**config.mk**
```make
export PLATFORM = asap7
export DESIGN_NAME = top_with_mod
export DESIGN_NICKNAME = d
export VERILOG_FILES = /design/src/rtl/top_with_mod.sv
export SDC_FILE = /design/constraint.sdc
export NUM_CORES = 1
export LEC_CHECK = 0
export ABC_AREA = 0
export BUFFER_PORTS_ARGS = -buffer_cell BUFx2_ASAP7_75t_R
export CAP_MARGIN = 40
export CORE_AREA = 3 3 21.2 12.4
export CORNER = TC
export CTS_CLUSTER_SIZE = 40
export DETAILED_ROUTE_END_ITERATION = 8
export DIE_AREA = 0 0 24.2 15.4
export SETUP_SLACK_MARGIN = 20.0
export SYNTH_ARGS = -nofsm -noshare
export SYNTH_HDL_FRONTEND = slang
export SYNTH_SLANG_ARGS = --single-unit
```
**constraint.sdc**
```tcl
# times in ps, capacitances in fF
create_clock -name clk -period 490 [get_ports clk]
set_input_delay 0 -clock clk [delete_from_list [all_inputs] [get_ports clk]]
set_output_delay 0 -clock clk [all_outputs]
set_load 2 [all_outputs]
```
**src/rtl/top_with_mod.sv**
```systemverilog
// rtl/top_with_mod.sv - BPSK transmitter: serialises a captured word MSB-first onto a 16-sample sine carrier
module top_with_mod #(
  parameter int SAMPLES_PER_BIT = 32,
  parameter int DATA_W          = 64,
  parameter int AMP             = 255
) (
  input  logic                clk,
  input  logic                reset,
  input  logic                clk_carrier,
  input  logic                start,
  input  logic [DATA_W-1:0]   data_in,
  output logic                done,
  output logic signed [8:0]   mod_out,
  output logic                in_data
);

  localparam int SW = (SAMPLES_PER_BIT > 1) ? $clog2(SAMPLES_PER_BIT) : 1;
  localparam int BW = (DATA_W > 1) ? $clog2(DATA_W) : 1;
  localparam logic [SW-1:0] LAST_SAMPLE = SW'(SAMPLES_PER_BIT - 1);
  localparam logic [BW-1:0] LAST_BIT    = BW'(DATA_W - 1);

  typedef enum logic [1:0] {IDLE, TX, DONE} state_t;

  state_t                 state_q, state_d;
  logic [DATA_W-1:0]      shreg_q, shreg_d;
  logic [BW-1:0]          bit_cnt_q, bit_cnt_d;
  logic [SW-1:0]          sample_cnt_q, sample_cnt_d;
  logic [3:0]             phase_q, phase_d;
  logic                   done_q, done_d;
  logic signed [8:0]      mod_q, mod_d;
  logic signed [8:0]      carrier;

  // The carrier is derived from clk; the legacy carrier pin is deliberately left unconnected.
  logic unused_clk_carrier;
  assign unused_clk_carrier = clk_carrier;

  // Sine magnitudes held as 16-bit fractions so the table rescales with AMP.
  function automatic logic signed [8:0] sine_lut(input logic [3:0] ph);
    int frac;
    int mag;
    case (ph[2:0])
      3'd1, 3'd7: frac = 25080;
      3'd2, 3'd6: frac = 46341;
      3'd3, 3'd5: frac = 60547;
      3'd4:       frac = 65536;
      default:    frac = 0;
    endcase
    mag = (AMP * frac + 32768) >>> 16;
    sine_lut = ph[3] ? -9'(mag) : 9'(mag);
  endfunction

  assign carrier = sine_lut(phase_q);

  always_comb begin
    state_d      = state_q;
    shreg_d      = shreg_q;
    bit_cnt_d    = bit_cnt_q;
    sample_cnt_d = sample_cnt_q;
    phase_d      = phase_q;
    done_d       = done_q;
    mod_d        = 9'sd0;
    case (state_q)
      IDLE: begin
        done_d = 1'b0;
        if (start) begin
          shreg_d      = data_in;
          bit_cnt_d    = '0;
          sample_cnt_d = '0;
          phase_d      = 4'd0;
          state_d      = TX;
        end
      end
      TX: begin
        mod_d        = shreg_q[DATA_W-1] ? carrier : -carrier;
        phase_d      = phase_q + 4'd1;
        sample_cnt_d = sample_cnt_q + SW'(1);
        if (sample_cnt_q == LAST_SAMPLE) begin
          sample_cnt_d = '0;
          shreg_d      = shreg_q << 1;
          bit_cnt_d    = bit_cnt_q + BW'(1);
          if (bit_cnt_q == LAST_BIT) begin
            state_d = DONE;
            done_d  = 1'b1;
          end
        end
      end
      DONE: begin
        done_d = 1'b1;
        // Level-sensitive start: only a release re-arms the transmitter.
        if (!start) begin
          state_d = IDLE;
          done_d  = 1'b0;
        end
      end
      default: begin
        state_d = IDLE;
        done_d  = 1'b0;
      end
    endcase
  end

  always_ff @(posedge clk or negedge reset) begin
    if (!reset) begin
      state_q      <= IDLE;
      shreg_q      <= '0;
      bit_cnt_q    <= '0;
      sample_cnt_q <= '0;
      phase_q      <= 4'd0;
      done_q       <= 1'b0;
      mod_q        <= 9'sd0;
    end else begin
      state_q      <= state_d;
      shreg_q      <= shreg_d;
      bit_cnt_q    <= bit_cnt_d;
      sample_cnt_q <= sample_cnt_d;
      phase_q      <= phase_d;
      done_q       <= done_d;
      mod_q        <= mod_d;
    end
  end

  assign done    = done_q;
  assign mod_out = mod_q;
  assign in_data = shreg_q[DATA_W-1];

endmodule

```
==> flow_summary.json, run 1 <==
{
  "status": "finished clean",
  "drive_above_1_share_pct": 41.1,
  "ir_drop_v": 0.00268,
  "power_frac_comb_pct": 43.1,
  "grt_usage_pct": 4.74,
  "critPathCaptureType": "flop",
  "yosysTopAreaCell": "DFFASRHQNx1",
  "synthTopCellsByArea": "DFFASRHQNx1, AO221x1, NOR2x1",
  "cts_tree": "done",
  "hold_slack_ps": 1.74,
  "power_leakage_nw": 57.6,
  "area_delta_synth_final_pct": 40.0,
  "powerDensity_mw_per_mm2": 10400,
  "htreeDepth": 3,
  "cts.clk_slew.worst_paths_ps": 29,
  "core-area_um2": 162,
  "ys_warn_count": 1,
  "ant_nets": 0,
  "drcViolationCount": 0,
  "routed_wl_mm": 1.51,
  "power.switching_mw": 0.330,
  "required_ps": 539,
  "finalSetupTns_ps": 0,
  "dp_hpwl_um": 976,
  "m3_usage_pct": 8.79,
  "fin_skew_ps": 5.53,
  "synth.distinct_cells": 31,
  "grt_pass1_vias": 4736,
  "final_hold_viol_count": 0,
  "port_buffers": 77,
  "post-synth-top-area-fraction_pct": 53.0,
  "vias": 5351,
  "grt_pass1_wl_mm": 2.34,
  "critPathMaxFanout": 69,
  "grt_max_degree": 70,
  "insertion_delay_ps": 66,
  "totalPowerFinal_mw": 0.948,
  "num_rows": 33,
  "boundaryPins": 79,
  "synth_ff_type": "DFFASRHQNx1",
  "critical_path_class": "reg -> reg",
  "ctsHoldBuffers": 133,
  "top_usage_layer": "M2",
  "setup_viol": 0,
  "cts_setup_buffers": 0,
  "max_freq_ghz": 2.49,
  "dieArea_um2": 373,
  "synth_seq_cells": 91,
  "wl_per_cell_um": 1.78,
  "drv_cap": 0,
  "grt_use_m4_pct": 1.35,
  "synthArstFlopShare_pct": 100,
  "start_util_pct": 40.2,
  "p_clk_share_pct": 13.4,
  "clk_root_buffer_cell": "BUFx4",
  "start_kind": "flop",
  "fin_crit_ps": 401,
  "avgSynthCellArea_um2": 0.152,
  "num_antenna_cells": 0,
  "worst_pin_slew_ps": 271,
  "num-nets-final": 848,
  "cts-resized-gates": 0,
  "min_path_type": "in -> reg",
  "slew_violations": 0,
  "internal-power_mw": 0.618,
  "seqPwrFrac_pct": 43.5,
  "dieHeight_um": 15.4,
  "use_m2_pct": 9.84,
  "numCtsBuffers": 9,
  "grt_setup_unrepaired": "no",
  "dr.pass1.iters": 4,
  "gr-total-overflow": 0,
  "via_per_inst": 6.30,
  "relSlewSlack_pct": 15.4,
  "syn_area_um2": 65.0,
  "synth_seq_area_share_pct": 53.0,
  "setup_slack_ps": 88.6,
  "worstPathArrival_ps": 450,
  "pre_cts_ws_ps": 154,
  "synthCells": 427,
  "cts_sinks": 91,
  "gp_congestion": 0.525,
  "fp.dieW_um": 24.2,
  "drtIter0Drc": 179,
  "cts_buffer_depth": 2,
  "post-route-period-util_pct": 81.9,
  "post-route-util_pct": 56.3,
  "switching_share_pct": 34.8
}
==> cell families (layout without fill, tap and decap cells) <==
kind of cell	count (synthesis)	after routing	synth area share, %
buffers and inverters	116	383	9.46
and+or+nand+nor	111	111	15.4
AOI/OAI and AO/OA	104	104	21.0
DFF	91	91	53.0
xor gates and xnor gates	4	4	0.987
other	1	91	0.0673
==> layout make-up <==
type                       instances  area [um2]
sequential                        91        34.5
multi-input combinational        219        24.3
clock buffer                      12        1.37
fill                             854        70.6
timing repair buffer             279        20.8
inverter                          89        3.89
tie                               91        3.98
tap                               66        1.92
clock inverter                     3       0.262
==> power groups by stage <==
stage	clock network, mW	logic, mW	registers, mW
4_1_cts	0.130	0.371	0.412
5_1_grt	0.136	0.432	0.419
3_3_place_gp	0	0.295	0.418
2_1_floorplan	0	0.271	0.400
6_report	0.127	0.408	0.412
3_5_place_dp	0	0.299	0.417
==> critical path: stages (launching register included) <==
cell         delay (ps)
DFFASRHQNx1          78
OR5x1                72
OR3x1                43
BUFx6f               35
NOR2x1               28
AO221x1              30
BUFx2                20
==> Yosys cell counts (2+ instances only) <==
master and count:
BUFx2 21, AO22x1 4, NOR2x1 69, OR4x1 2
DFFASRHQNx1 91, OAI21x1 4, XNOR2x2 3, AND2x2 8
BUFx3 2, AO21x1 16, AOI211x1 2, AND4x1 3
AO221x1 63, OA211x2 6, OA21x2 6, AND3x1 8
OR5x1 2, NAND2x1 4, INVx1 89, OR2x2 2
BUFx6f 3, OR3x1 10
==> routing by layer <==
metal / part of all wire [%] / routed length [um] / vias up
M3: 48 / 724 / 251
M5: 9.7 / 147 / 8
M1: - / - / 2063
M6: 0 / 0 / 0
M4: 5.9 / 89 / 106
M7: 0 / 0 / -
M2: 36 / 552 / 2923
==> registers in the layout (all words and copies together) (netlist names) <==
signal and cells:
shreg_q 64, mod_out 9, bit_cnt_q 6, sample_cnt_q 5, phase_q 4, state_q 2, done 1
==> placed cells by master (no fill, tap or decap), drive strengths merged, types with 4 or more instances in the layout <==
cell type	n
DFFASRHQN	91
AND2	9
AO21	16
NAND2	4
AND3	8
OAI21	4
OA211	6
OA21	6
AO221	63
INV	92
AO22	4
BUF	291
TIEHI	91
NOR2	69
OR3	10
==> metrics by stage <==
step | cell area, um2 | cells
detailed placement | 75.0 | 637
global route | 91.0 | 850
CTS | 86.3 | 785
floorplan | 69.0 | 517
finish | 91.0 | 850
global placement | 74.6 | 636
==> final timing paths <==
check | cells past startpoint | endpoint | start | slack [ps]
min reg2reg | 2 | sample_cnt_q[4] | sample_cnt_q[4] | 71
max in group asynchronous | 7 | sample_cnt_q[1] | reset | 323
min | 5 | shreg_q[0] | data_in[0] | 2
min in group asynchronous | 5 | shreg_q[14] | reset | 11
max | 6 | shreg_q[31] | sample_cnt_q[2] | 89
max reg2reg | 6 | shreg_q[31] | sample_cnt_q[2] | 89
Note: power is estimated with default switching activity, not from simulation.
==> run 2, diff against run 1 <==
==> constraint.sdc (replaced) <==
# times in ps, capacitances in fF
create_clock -name clk -period 395 [get_ports clk]
set_input_delay 0 -clock clk [delete_from_list [all_inputs] [get_ports clk]]
set_output_delay 0 -clock clk [all_outputs]
set_load 2 [all_outputs]
==> run 2 against run 1 <==
Compared with the run above: the run now ends with negative hold slack unresolved; final cell count up 0.24%; maximum frequency up 9.0%; worst setup slack worse by 62 ps; clock power up 31%; sequential cell count unchanged.
==> flow_summary.json, run 2 (synthesis results as in run 1) <==
{
  "slew_violations": 0,
  "insertion_delay_ps": 65,
  "dp_cells": 637,
  "fin_crit_ps": 368,
  "violations": "negative hold slack",
  "layout_common_cells": "BUFx2, DFFASRHQNx1, TIEHIx1, INVx1, NOR2x1",
  "start_util_pct": 40.2,
  "num_rows": 33,
  "post-route-period-util_pct": 93.2,
  "area_delta_synth_final_pct": 40.1,
  "cts.clk_slew.worst_paths_ps": 27,
  "powerDensity_mw_per_mm2": 13000,
  "setup_slack_ps": 26.9,
  "pre_cts_ws_ps": 75.0,
  "num_antenna_cells": 0,
  "totalPowerFinal_mw": 1.18,
  "drive_above_1_share_pct": 41.2,
  "reg2reg_setup_slack_ps": 27,
  "max_freq_ghz": 2.72,
  "hold_slack_ps": -0.101,
  "critPathMaxFanout": 69,
  "ctsHoldBuffers": 133,
  "ir_drop_v": 0.00308,
  "cts-resized-gates": 0,
  "htreeDepth": 3,
  "fin_area_um2": 91.1,
  "grt_setup_unrepaired": "no",
  "layout.cells.most_common": "BUFx2",
  "power_leakage_nw": 57.8,
  "wl_per_cell_um": 1.78,
  "dieArea_um2": 373,
  "dieHeight_um": 15.4,
  "worst_pin_slew_ps": 171,
  "worstReg2RegEnd": "shreg_q[31]",
  "final_hold_viol_count": 3,
  "status": "finished with violations",
  "numCtsBuffers": 9,
  "fp.dieW_um": 24.2,
  "cts_buffer_depth": 2,
  "grt_usage_pct": 4.68,
  "cts_setup_buffers": 0,
  "drtIter0Drc": 253,
  "wl_m2_um": 547,
  "num-nets-final": 849,
  "start_kind": "flop",
  "critPathCaptureType": "flop",
  "port_buffers": 77,
  "dp_hpwl_um": 972,
  "relSlewSlack_pct": 46.5,
  "wl_m4_um": 95,
  "largest_reg_flops": 64,
  "placed_area_um2": 74.8,
  "grt_pass1_vias": 4685,
  "gp_congestion": 0.531,
  "cts_sinks": 91,
  "fin_skew_ps": 4.39,
  "drcViolationCount": 0,
  "min_path_type": "in -> async",
  "ff2ff_path_depth": 6,
  "vias": 5427,
  "endpoint": "shreg_q[31]",
  "setup_viol": 0,
  "regMostFlops": "shreg_q",
  "m3_length_um": 726,
  "routed_wl_mm": 1.52,
  "ant_nets": 0,
  "core-area_um2": 162,
  "critical_path_class": "reg -> reg",
  "via_per_inst": 6.37,
  "required_ps": 445,
  "grt_pass1_wl_mm": 2.31,
  "cts_tree": "done",
  "boundaryPins": 79,
  "gr-total-overflow": 0,
  "worstPathArrival_ps": 418,
  "finalSetupTns_ps": 0,
  "grt_max_degree": 70,
  "clk_root_buffer_cell": "BUFx4",
  "dr.pass1.iters": 4,
  "fin_cells": 852,
  "rr_startpoint": "sample_cnt_q[2]",
  "drv_cap": 0,
  "startpoint": "sample_cnt_q[2]"
}
==> run 2: worst min-delay path by stage <==
stage | start | to | slack (ps) | cells past startpoint
2_1_floorplan | reset | bit_cnt_q[0] | -21 | 0
3_3_place_gp | reset | shreg_q[13] | 11 | 1
3_5_place_dp | reset | shreg_q[13] | 11 | 1
4_1_cts | data_in[40] | shreg_q[40] | -43 | 2
5_1_grt | start | phase_q[2] | 3 | 4
6_report | reset | shreg_q[38] | -0.1 | 5
==> run 2: layout make-up <==
cell class / instances / area, um2
clock inverters: 3 / 0.233
flip-flops and latches: 91 / 34.5
clock buffers: 13 / 1.55
well taps: 66 / 1.92
inverters: 89 / 3.89
tie cells: 91 / 3.98
multi-input cells: 219 / 24.3
fillers: 908 / 70.5
repair buffers: 280 / 20.7
==> run 2: report_power, final <==
group	internal (mW)	switching (mW)	leakage, nW	total, mW
registers	0.414	0.0972	15.0	0.511
logic	0.287	0.219	40.7	0.506
clock network	0.0743	0.0925	2.18	0.167
==> run 2: critical path: stages (launching register included) <==
cell and delay [ps]:
DFFASRHQNx1 78, OR5x1 72, OR3x1 43, BUFx10 37, NOR2x1 26, AO221x1 27
BUFx2 20
==> run 2: metrics by stage <==
| stage | hold slack [ps] | util (%) |
|---|---|---|
| CTS | -42.9 | 53.4 |
| finish | -0.101 | 56.4 |
| detailed placement | 10.7 | 46.3 |
| global route | 3.02 | 56.4 |
| floorplan | -21.2 | - |
| global placement | 10.7 | 46.3 |
==> run 2: per-layer routing <==
layer  part of all wire (%)  GRT usage [%]  up-vias
M7                        0              0        -
M6                        0              0        4
M5                      9.8           3.44        6
M4                      6.3           1.31      103
M3                       48           8.66      289
M2                       36           9.65     2959
M1                        -              -     2066
==> run 3, diff against run 2 <==
--- a/config.mk
+++ b/config.mk
@@ -6,7 +6,7 @@
 export NUM_CORES = 1
 export LEC_CHECK = 0
 export ABC_AREA = 0
-export BUFFER_PORTS_ARGS = -buffer_cell BUFx2_ASAP7_75t_R
+export BUFFER_PORTS_ARGS = -buffer_cell BUFx4_ASAP7_75t_R
 export CAP_MARGIN = 40
 export CORE_AREA = 3 3 21.2 12.4
 export CORNER = TC
==> run 3 against run 2 <==
Compared with the run above: the flow still finishes with violations (negative hold slack); global-route usage is 0.062 points higher; combinational power is 1% higher; register-to-register slack better by 11 ps; die area stayed put; worst hold slack worse by 1.6 ps; final area is 2.1% higher; critical endpoint is now shreg_q[34]; largest cell class unchanged.
==> flow_summary.json, run 3 (synthesis results as in run 1) <==
{
  "slowest_delay_ps": 78,
  "num_antenna_cells": 0,
  "drive_above_1_share_pct": 40.9,
  "m3_length_um": 741,
  "ant_nets": 0,
  "grt_usage_pct": 4.74,
  "regMostFlops": "shreg_q",
  "area_delta_synth_final_pct": 43.0,
  "grt_pass1_wl_mm": 2.33,
  "via_per_inst": 6.31,
  "numCtsBuffers": 9,
  "critPathCaptureType": "flop",
  "wl_per_cell_um": 1.80,
  "drcViolationCount": 0,
  "crit_path_top_delay_cell": "DFFASRHQNx1",
  "dp_hpwl_um": 966,
  "critPathBufInv": 1,
  "start_util_pct": 40.2,
  "start_kind": "flop",
  "layout_common_cells": "BUFx2, DFFASRHQNx1, TIEHIx1, INVx1, BUFx4",
  "dieArea_um2": 373,
  "hold_slack_ps": -1.70,
  "use_m2_pct": 10.1,
  "htreeDepth": 3,
  "max_freq_ghz": 2.80,
  "finalSetupTns_ps": 0,
  "grt_pass1_vias": 4627,
  "setup_viol": 0,
  "relSlewSlack_pct": 31.1,
  "drv_cap": 0,
  "cts.clk_slew.worst_paths_ps": 27,
  "fp.dieW_um": 24.2,
  "powerDensity_mw_per_mm2": 12600,
  "required_ps": 456,
  "port_buffers": 77,
  "worst_pin_slew_ps": 220,
  "final_hold_viol_count": 8,
  "post-route-period-util_pct": 90.5,
  "cts_buffer_depth": 2,
  "top_usage_layer": "M2",
  "dr.pass1.iters": 5,
  "vias": 5353,
  "power_leakage_nw": 62.0,
  "grt_use_m4_pct": 1.40,
  "crit_family": "simple AND/OR/NAND/NOR gates",
  "status": "finished with violations",
  "path_cells": "OR5x1 -> OR3x1 -> AND2x4 -> AO221x1 -> BUFx2",
  "cts_tree": "done",
  "num-nets-final": 847,
  "fin_crit_ps": 358,
  "dieHeight_um": 15.4,
  "clk_root_buffer_cell": "BUFx4",
  "ir_drop_v": 0.00317,
  "reg2reg_setup_slack_ps": 37,
  "wl_m2_um": 532,
  "worstPathArrival_ps": 418,
  "violations": "negative hold slack",
  "fin_skew_ps": 5.13,
  "boundaryPins": 79,
  "m3_usage_pct": 8.60,
  "insertion_delay_ps": 66,
  "grt_setup_unrepaired": "no",
  "gp_congestion": 0.532,
  "min_path_type": "in -> async",
  "drtIter0Drc": 202,
  "core-area_um2": 162,
  "wl_m4_um": 107,
  "gr-total-overflow": 0,
  "totalPowerFinal_mw": 1.17,
  "grt_max_degree": 92,
  "num_rows": 33,
  "largest_reg_flops": 64,
  "slew_violations": 0,
  "critPathMaxFanout": 68,
  "routed_wl_mm": 1.52,
  "critical_path_class": "reg -> reg",
  "layout.cells.most_common": "BUFx2",
  "cts_sinks": 91
}
[run 3: cell types whose count changed in the layout (fill, tap and decap cells not counted)]
cell and delta:
BUFx10 -1, BUFx4 +77, INVx4 -1, BUFx24 +1, BUFx8 -2, BUFx6f -1, BUFx2 -76, BUFx3 -1
[run 3: worst paths after layout]
kind,startpoint,endpoint,cells past startpoint
max in group asynchronous,reset,shreg_q[23],4
min reg2reg,sample_cnt_q[4],sample_cnt_q[4],2
max reg2reg,sample_cnt_q[2],shreg_q[34],5
max,sample_cnt_q[2],shreg_q[34],5
min,reset,shreg_q[10],3
min in group clk,start,phase_q[2],4
[run 3: where the power goes]
group          leakage (nW)  switching [mW]  total [mW]  internal, mW
Clock                  1.67          0.0876       0.146        0.0588
Sequential             15.0          0.0984       0.512         0.414
Combinational          45.4           0.217       0.511         0.294
[run 3: timing repair]
action                    in CTS  in global routing
setup buffers                  0                  0
hold endpoints to repair     162                108
gates resized for setup        0                  0
hold buffers                 133                 65
[run 3: layout make-up]
type,instances,area [um2]
well taps,66,1.92
fillers,872,68.7
repair buffers,278,23.0
clock buffers,12,1.27
inverters,89,3.89
flip-flops and latches,91,34.5
multi-input cells,219,24.3
tie cells,91,3.98
clock inverters,2,0.146
[run 3: per-stage QoR]
stage                     hold WS [ps]  worst slack [ps]  instances  util (%)  instance area, um2
after floorplan                  -21.2              90.1        517         -                69.0
after global placement            33.4              76.5        636      47.7                77.2
after detailed placement          33.5              78.9        636      47.7                77.2
after CTS                        -34.7              56.4        783      54.6                88.3
after global routing              1.36              30.4        848      57.5                93.0
final                            -1.70              37.5        848      57.5                93.0
[run 3: tightest hold or removal path, delay by kind of cell]
| family | cells | cell delay (ps) |
|---|---|---|
| buffers and inverters | 3 | 95 |
[run 3: layer usage]
metal  up-vias  part of all wire, %
M1        2060                    -
M2        2918                   35
M3         268                   49
M4         103                  7.0
M5           4                  9.4
M6           0                    0
M7           -                    0
